--- src/rtl/frc_timer_if.sv ---
// I/O-space register bus between the CPU address decoder (master) and a peripheral (slave).
interface frc_timer_if;
    localparam int unsigned ADR_W = 3;
    localparam int unsigned DAT_W = 32;

    logic             io_sel;
    logic             io_we;
    logic [ADR_W-1:0] io_adr;
    logic [DAT_W-1:0] io_wdata;
    logic [DAT_W-1:0] io_rdata;

    modport master (
        output io_sel,
        output io_we,
        output io_adr,
        output io_wdata,
        input  io_rdata
    );

    modport slave (
        input  io_sel,
        input  io_we,
        input  io_adr,
        input  io_wdata,
        output io_rdata
    );
endinterface

--- src/rtl/frc_timer.sv ---
// Free-running prescaled 32-bit timer with compare, optional auto-reload and a W1C match flag.
// Drives the core's only interrupt line plus a one-cycle clear pulse for its edge latch.
module frc_timer #(
    parameter int unsigned PRE_W   = 16,
    parameter logic [31:0] CMP_RST = 32'hFFFF_FFFF
) (
    input  logic         clk,
    input  logic         rst_n,
    frc_timer_if.slave   io,
    output logic         interrupt_0,
    output logic         interrupt_clear
);

    localparam int unsigned DAT_W = 32;
    localparam int unsigned ADR_W = 3;

    localparam logic [ADR_W-1:0] ADR_CTRL     = 3'd0;
    localparam logic [ADR_W-1:0] ADR_PRESCALE = 3'd1;
    localparam logic [ADR_W-1:0] ADR_COUNT    = 3'd2;
    localparam logic [ADR_W-1:0] ADR_CMP      = 3'd3;
    localparam logic [ADR_W-1:0] ADR_STATUS   = 3'd4;

    // Architectural state
    logic             en_q;
    logic             reload_q;
    logic             irq_en_q;
    logic [PRE_W-1:0] prescale_q;
    logic [PRE_W-1:0] pre_cnt_q;
    logic [DAT_W-1:0] count_q;
    logic [DAT_W-1:0] cmp_q;
    logic             match_q;
    logic [DAT_W-1:0] rdata_q;
    logic             irq_q;
    logic             irq_clr_q;

    // Next-state values
    logic             en_d;
    logic             reload_d;
    logic             irq_en_d;
    logic [PRE_W-1:0] prescale_d;
    logic [PRE_W-1:0] pre_cnt_d;
    logic [DAT_W-1:0] count_d;
    logic [DAT_W-1:0] cmp_d;
    logic             match_d;
    logic [DAT_W-1:0] rdata_d;
    logic             irq_d;
    logic             irq_clr_d;

    // Decoded strobes and datapath helpers
    logic             wr_c;
    logic             rd_c;
    logic             ctrl_we_c;
    logic             prescale_we_c;
    logic             count_we_c;
    logic             cmp_we_c;
    logic             clear_req_c;
    logic             tick_c;
    logic             match_set_c;
    logic [DAT_W-1:0] count_inc_c;
    logic [DAT_W-1:0] rd_mux_c;

    // Bus decode, prescaler tick and compare
    always_comb begin
        wr_c          = io.io_sel & io.io_we;
        rd_c          = io.io_sel & ~io.io_we;
        ctrl_we_c     = wr_c && (io.io_adr == ADR_CTRL);
        prescale_we_c = wr_c && (io.io_adr == ADR_PRESCALE);
        count_we_c    = wr_c && (io.io_adr == ADR_COUNT);
        cmp_we_c      = wr_c && (io.io_adr == ADR_CMP);
        clear_req_c   = wr_c && (io.io_adr == ADR_STATUS) && io.io_wdata[0];
        tick_c        = en_q && (pre_cnt_q == prescale_q);
        // A COUNT write overrides the tick, so no compare is evaluated that cycle
        match_set_c   = tick_c && !count_we_c && (count_q == cmp_q);
        count_inc_c   = count_q + DAT_W'(1);
    end

    // Read mux reflects current (pre-update) register values
    always_comb begin
        rd_mux_c = '0;
        case (io.io_adr)
            ADR_CTRL:     rd_mux_c = {29'd0, irq_en_q, reload_q, en_q};
            ADR_PRESCALE: rd_mux_c = DAT_W'(prescale_q);
            ADR_COUNT:    rd_mux_c = count_q;
            ADR_CMP:      rd_mux_c = cmp_q;
            ADR_STATUS:   rd_mux_c = {31'd0, match_q};
            default:      rd_mux_c = '0;
        endcase
    end

    // Next-state logic for all registers
    always_comb begin
        en_d       = en_q;
        reload_d   = reload_q;
        irq_en_d   = irq_en_q;
        prescale_d = prescale_q;
        pre_cnt_d  = pre_cnt_q;
        count_d    = count_q;
        cmp_d      = cmp_q;
        match_d    = match_q;
        rdata_d    = rdata_q;
        irq_d      = 1'b0;
        irq_clr_d  = 1'b0;

        if (ctrl_we_c) begin
            en_d     = io.io_wdata[0];
            reload_d = io.io_wdata[1];
            irq_en_d = io.io_wdata[2];
        end
        if (prescale_we_c) begin
            prescale_d = io.io_wdata[PRE_W-1:0];
        end
        if (cmp_we_c) begin
            cmp_d = io.io_wdata;
        end

        if (!en_q || prescale_we_c || count_we_c || tick_c) begin
            pre_cnt_d = '0;
        end else begin
            pre_cnt_d = pre_cnt_q + PRE_W'(1);
        end

        if (count_we_c) begin
            count_d = io.io_wdata;
        end else if (tick_c) begin
            count_d = (match_set_c && reload_q) ? '0 : count_inc_c;
        end

        // Set wins over a same-cycle clear
        if (match_set_c) begin
            match_d = 1'b1;
        end else if (clear_req_c) begin
            match_d = 1'b0;
        end

        // Forcing the level low during a clear guarantees a new rising edge downstream
        irq_d     = match_d & irq_en_q & ~clear_req_c;
        irq_clr_d = clear_req_c;

        if (rd_c) begin
            rdata_d = rd_mux_c;
        end
    end

    always_ff @(posedge clk or negedge rst_n) begin
        if (!rst_n) begin
            en_q       <= 1'b0;
            reload_q   <= 1'b0;
            irq_en_q   <= 1'b0;
            prescale_q <= '0;
            pre_cnt_q  <= '0;
            count_q    <= '0;
            cmp_q      <= CMP_RST;
            match_q    <= 1'b0;
            rdata_q    <= '0;
            irq_q      <= 1'b0;
            irq_clr_q  <= 1'b0;
        end else begin
            en_q       <= en_d;
            reload_q   <= reload_d;
            irq_en_q   <= irq_en_d;
            prescale_q <= prescale_d;
            pre_cnt_q  <= pre_cnt_d;
            count_q    <= count_d;
            cmp_q      <= cmp_d;
            match_q    <= match_d;
            rdata_q    <= rdata_d;
            irq_q      <= irq_d;
            irq_clr_q  <= irq_clr_d;
        end
    end

    assign io.io_rdata     = rdata_q;
    assign interrupt_0     = irq_q;
    assign interrupt_clear = irq_clr_q;

endmodule

--- src/flat_wrapper.sv ---
// flat-port wrapper written by rule: the top's interface ports become plain ports
module frc_timer_flat 
#(
    parameter int unsigned PRE_W   = 16,
    parameter logic [31:0] CMP_RST = 32'hFFFF_FFFF
)
  (clk, rst_n, interrupt_0, interrupt_clear, io_io_sel, io_io_we, io_io_adr, io_io_wdata, io_io_rdata);
  frc_timer_if io_i ();
  input  logic clk;
  input  logic rst_n;
  output logic interrupt_0;
  output logic interrupt_clear;
  input wire logic [$bits(io_i.io_sel)-1:0] io_io_sel;
  input wire logic [$bits(io_i.io_we)-1:0] io_io_we;
  input wire logic [$bits(io_i.io_adr)-1:0] io_io_adr;
  input wire logic [$bits(io_i.io_wdata)-1:0] io_io_wdata;
  output wire logic [$bits(io_i.io_rdata)-1:0] io_io_rdata;
  assign io_i.io_sel = io_io_sel;
  assign io_i.io_we = io_io_we;
  assign io_i.io_adr = io_io_adr;
  assign io_i.io_wdata = io_io_wdata;
  assign io_io_rdata = io_i.io_rdata;
  frc_timer #(.PRE_W(PRE_W), .CMP_RST(CMP_RST)) u_core (.clk(clk), .rst_n(rst_n), .io(io_i), .interrupt_0(interrupt_0), .interrupt_clear(interrupt_clear));
endmodule
--- config.mk ---
export PLATFORM = ihp-sg13g2
export DESIGN_NAME = frc_timer_flat
export DESIGN_NICKNAME = d
export VERILOG_FILES = /design/src/rtl/frc_timer_if.sv /design/src/rtl/frc_timer.sv /design/src/flat_wrapper.sv
export SDC_FILE = /design/constraint.sdc
export NUM_CORES = 1
export LEC_CHECK = 0
export BUFFER_PORTS_ARGS = -buffer_cell sg13g2_buf_2
export CORE_UTILIZATION = 60
export DETAILED_ROUTE_END_ITERATION = 16
export GPL_TIMING_DRIVEN = 0
export PLACE_DENSITY = 0.94
export SETUP_SLACK_MARGIN = 0.05
export SLEW_MARGIN = 20
export SYNTH_ARGS = -nofsm -noshare
export SYNTH_HDL_FRONTEND = slang
export SYNTH_SLANG_ARGS = --single-unit
--- constraint.sdc ---
create_clock -name clk -period 1.9 [get_ports clk]
set_input_delay 0.19 -clock clk [delete_from_list [all_inputs] [get_ports clk]]
set_output_delay 0.19 -clock clk [all_outputs]
set_load 0.02 [all_outputs]
# Word-level counts from Yosys, hierarchy flattened
# Index checks and enable logic that the tools add are counted.
# totals
reg_bits,134
input_bits,39
output_inout_bits,34
elab_cells,49
# classes
addsub,2
eq_ne,6
n_mux,7
bitwise_logic,6
reduce_logical,17
# ops
operator,count
32-bit case mux with 5 select lines,1
32-bit two-way mux,3
"32-bit by 1-bit adder with 32-bit output, second input constant",1
32-bit equality test,1
"16-bit by 1-bit adder with 16-bit output, second input constant",1
16-bit equality test,1
16-bit two-way mux,1
1-bit logical AND,10
"3-bit by 2-bit equality test with 1-bit output, second input constant",2
1-bit AND,4
"3-bit by 1-bit equality test with 1-bit output, second input constant",1
"3-bit equality test, second input constant",1
3-bit zero test,1
1-bit logical OR,3
1-bit zero test,2
1-bit two-way mux,2
1-bit NOT,2
2-bit nonzero test,1

# Depth between registers and ports, before layout
# depth
word_depth,9
ltp_mapped,11
mapped_depth_nobuf,6

# Least setup slack after synthesis
# No wires, ideal clock.
# synth_path
path_kind,reg2reg
startpoint,reg u_core.count_q[9]
endpoint,reg u_core.count_q[30]
setup_time_ns,0.126
arrival_ns,1.275
t_required_ns,1.774
slack_ns,0.498
path_stages_with_launch,10
n_path_buf,3
period_less_slack_ns,1.402
path_cell_list,dfrbpq_1 buf_8 nand4_1 buf_1 or4_1 or3_1 buf_1 nor3_1 mux2_1 o21ai_1
# synth_via
elab_chain_cells,6
word_cells_on_any_way,7
classes_between,1 x add/sub; 1 x eq/ne; 3 x mux; 2 x reduce/logical
# synth_lines
element,line_no,rtl
start: declaration,frc_timer.sv:29,logic [DAT_W-1:0] count_q;
start signal: assignment,frc_timer.sv:163,count_q <= count_d;
branches (longest 3 deep; another with 32-bit by 1-bit adder with 32-bit output),-,
32-bit two-way mux (*),frc_timer.sv:125,count_d = (match_set_c && reload_q) ? '0 : count_inc_c;
32-bit two-way mux (*),frc_timer.sv:124,end else if (tick_c) begin
32-bit two-way mux (*),frc_timer.sv:122,if (count_we_c) begin
# Mark *: on every way between the ends. The select of a mux whose other input is x is not followed.
# A chain may end at the register's enable or synchronous reset.

# Worst setup path in the final report
# layout_path
startpoint,reg u_core.prescale_q[2]
endpoint,reg u_core.count_q[5]
# layout_via
elab_chain_cells,8
word_cells_on_any_way,9
classes_between,1 x eq/ne; 3 x mux; 5 x reduce/logical
# layout_lines
element,line_no,rtl
start: declaration,frc_timer.sv:27,logic [PRE_W-1:0] prescale_q;
start signal: assignment,frc_timer.sv:161,prescale_q <= prescale_d;
16-bit equality test (*),frc_timer.sv:71,tick_c = en_q && (pre_cnt_q == prescale_q);
1-bit logical AND (*),frc_timer.sv:71,
1-bit logical AND (2 in series),frc_timer.sv:73,match_set_c = tick_c && !count_we_c && (count_q == cmp_q);
1-bit logical AND,frc_timer.sv:125,
32-bit two-way mux,frc_timer.sv:125,
32-bit two-way mux,frc_timer.sv:124,
32-bit two-way mux,frc_timer.sv:122,
# Mark *: on every way between the ends. The rest lies on a longest branch, timed or not. The select of a mux whose other input is x is not followed.

==> results.md <==
- Most Used Layer, Global Route: Metal2
- Worst hold-check path type: in2reg
- Outcome: finished, violations left
- CTS tree: built
- TAP cells: 0
- Final Non-Filler Cells: 1,138
- Minimum setup slack after placement: -417 ps
- Critical path depth: 13
- Full die area: 35,800 um2
- Root Driver: buf_8
- WL/cell: 44.9 um
- Pins over their fanout limit: 1
- Starting density of the core: 0.615
- Vias in the first global route: 8,640
- Synth unique cells: 37
- Cells after Synth: 875
- Post-synth net total: 914
- Core Region: 23,200 um2
- Worst Path Max Fanout: 8
- Metal2 Use GR: 0.417
- Buffers plus inverters on the worst setup path: 7
- Placed Cells: 1,019
- Crit path max-delay cell type: dfrbpq_1
- Routability cong.: 0.487
- Pin count of the biggest net entering global routing: 17
- Share of cells above drive strength 1: 0.190
- Post-synth top area cell: dfrbpq_1
- Design Power: 10.1 mW
- Via density: 8.39
- Final hold viol count: 1
- Crit start category: flip-flop
- Synth area leaders: dfrbpq_1 (46%), a21oi_1 (5.1%), xor2_1 (5.0%)
- Global-route wire length before repair: 68,100 um
- CP endpoint kind: flip-flop
- Antenna-violating nets left: 0
- Cell Pwr Density: 560 nW/um2
- Cell family with most CP delay: buffers and inverters
- IO buf count: 69
- Clock slew at reported path FFs: 30 ps
- Leakage power: 526 nW
- Failing checks: hold timing, fanout limit, setup timing
- Max Buffers Root-to-Sink: 3
- Die Y-Extent: 189 um
- Most common cell in the netlist: dfrbpq_1
- Post-Route WL: 51,100 um
- Grt Metal3 use: 0.223
- Final HPWL DP: 26,500 um
- Iter 0 DRT Violations: 1,495
- Max Cap Violations: 0
- Peak supply drop: 0.0244 V
- Clock Latency Late Sink: 380 ps
- Period minus WS final: 1980 ps
- Worst hold path depth: 2
- RSZ-0062 raised after global routing: true
- Residual DRC: 0
- WP data required: 2130 ps
- Hold Slack: -12.3 ps
- Total gr overflow: 0
- Num CTS Buffers: 49
- Worst reg-to-reg setup slack: -80 ps
- Cell Chain, Critical Path: xnor2_1 > buf_1 > and3_1 > and3_1 > buf_8 > buf_4 > nand2_1 > buf_4 > buf_4 > buf_8 > buf_4 > a22oi_1 > nand2b_1
- Syn. warnings: 1
- Layout Utilization: 0.773
- CP Class: reg2reg
- Yosys top cell area share: 0.459
- Initial antenna violation count: 0
- Seq/Total Area, Yosys: 0.459
- Crit path largest cell delay: 260 ps
- Nets: 1,173
- I/O pins: 73
- Crit path DAT: 2210 ps
- ANT cells: 0
- Placed Area: 15,500 um2
- # clock sinks: 134
- Layout overhead on the synthesized area: 25.6%
- # H-tree levels: 5
- Via count: 9,543
- Worst setup margin: -82.4 ps
- Final clock period utilization by the worst path: 1.04
- Most instantiated cells after synthesis: dfrbpq_1 (134), nor2_1 (92), a21oi_1 (81)
- Worst-Margin Slew: 598 ps
- Die X: 189 um
- R2R cell count: 13
- Max Freq: 0.504 GHz
- Fin Clk Skew: 17.8 ps
- Headroom to the max-slew limit: 0.762
- Mean post-synth cell area: 16.3 um2
- Final-report setup violation count: 22
- DR pass1 iterations: 5
- Metal4 usage: 0.0709
- Mapped Area: 14,300 um2
- Max Slew Vio Count: 0
- Final Cell Area: 18,000 um2
- Cell row count: 40
- Flops & latches, synth: 134
- Top_reg_cell synth: dfrbpq_1
- CP dominant cell by count: buf_4
- Total track usage: 0.171
==> worst paths after layout <==
path	end	start
max reg2reg	u_core.count_q[5]	u_core.prescale_q[2]
min	u_core.cmp_q[5]	io_io_wdata[5]
max	u_core.count_q[5]	u_core.prescale_q[2]
max in group asynchronous	u_core.io.io_rdata[16]	rst_n
min reg2reg	u_core.io.io_rdata[30]	u_core.io.io_rdata[30]
min in group asynchronous	u_core.prescale_q[2]	rst_n
==> state kept, by name (all words and copies together) (netlist names) <==
signal	flops
u_core.en_q	1
u_core.pre_cnt_q	16
u_core.interrupt_clear	1
u_core.interrupt_0	1
u_core.prescale_q	16
u_core.cmp_q	32
u_core.reload_q	1
u_core.irq_en_q	1
u_core.count_q	32
u_core.match_q	1
u_core.io.io_rdata	32
==> report_power, final <==
group | switching, mW | internal (mW) | total [mW]
Clock | 1.19 | 2.51 | 3.69
Combinational | 1.10 | 0.738 | 1.84
Sequential | 0.296 | 4.23 | 4.52
Total | 2.58 | 7.47 | 10.1
==> area by class of cell <==
class | count | area [um2]
buffer | 87 | 1190
inverter | 26 | 142
clock inverter | 6 | 32.7
fill | 759 | 5270
multi-input combinational | 628 | 6440
sequential | 134 | 6570
timing repair buffer | 208 | 2070
clock buffer | 49 | 1500
==> stage by stage <==
step | setup TNS, ps | hold WS [ps]
6_report | -676 | -12.3
5_1_grt | -945 | -39.9
4_1_cts | 0 | 3.51
3_5_place_dp | -5310 | 277
3_3_place_gp | -13530 | 270
2_1_floorplan | 0 | 262
==> logic make-up after synthesis <==
| group | Yosys count | share of synthesized area |
|---|---|---|
| multiplexers | 24 | 0.0333 |
| AO/OA/AOI/OAI | 196 | 0.132 |
| buffers and inverters | 113 | 0.0924 |
| XOR/XNOR | 65 | 0.0660 |
| flip-flops | 134 | 0.459 |
| AND/OR/NAND/NOR | 343 | 0.217 |
==> repair_timing <==
item / CTS / global route
pin swaps: 11 / 23
endpoints found under the setup margin: 36 / 36
resized for setup: 22 / 27
endpoints found under the hold margin: 27 / 1
hold buffers: 26 / 1
setup buffers: 17 / 24
==> routing by layer <==
metal	vias to the layer above	wire length [um]	part of all wire
Metal5	-	1310	0.026
Metal4	201	11700	0.23
Metal3	1382	17900	0.35
Metal2	4302	20100	0.39
Metal1	3658	-	-
==> layout by cell type (no fill, tap or decap), drive strengths merged <==
cell type | netlist | final
mux2 | 22 | 22
buf | 87 | 317
dlygate4sd3 | 0 | 27
xor2 | 49 | 49
inv | 26 | 32
mux4 | 2 | 2
nand2 | 69 | 69
and3 | 9 | 9
o21ai | 67 | 67
nor4 | 24 | 24
or3 | 3 | 3
nand2b | 8 | 8
a22oi | 41 | 41
xnor2 | 16 | 16
nor3 | 15 | 15
a21o | 3 | 3
dfrbpq | 134 | 134
a221oi | 3 | 3
and4 | 5 | 5
nand3 | 24 | 24
nor2 | 94 | 94
nand3b | 4 | 4
nor2b | 31 | 31
or4 | 2 | 2
nand4 | 34 | 34
or2 | 6 | 6
a21oi | 82 | 82
and2 | 15 | 15
Note: power is estimated with default switching activity, not from simulation.
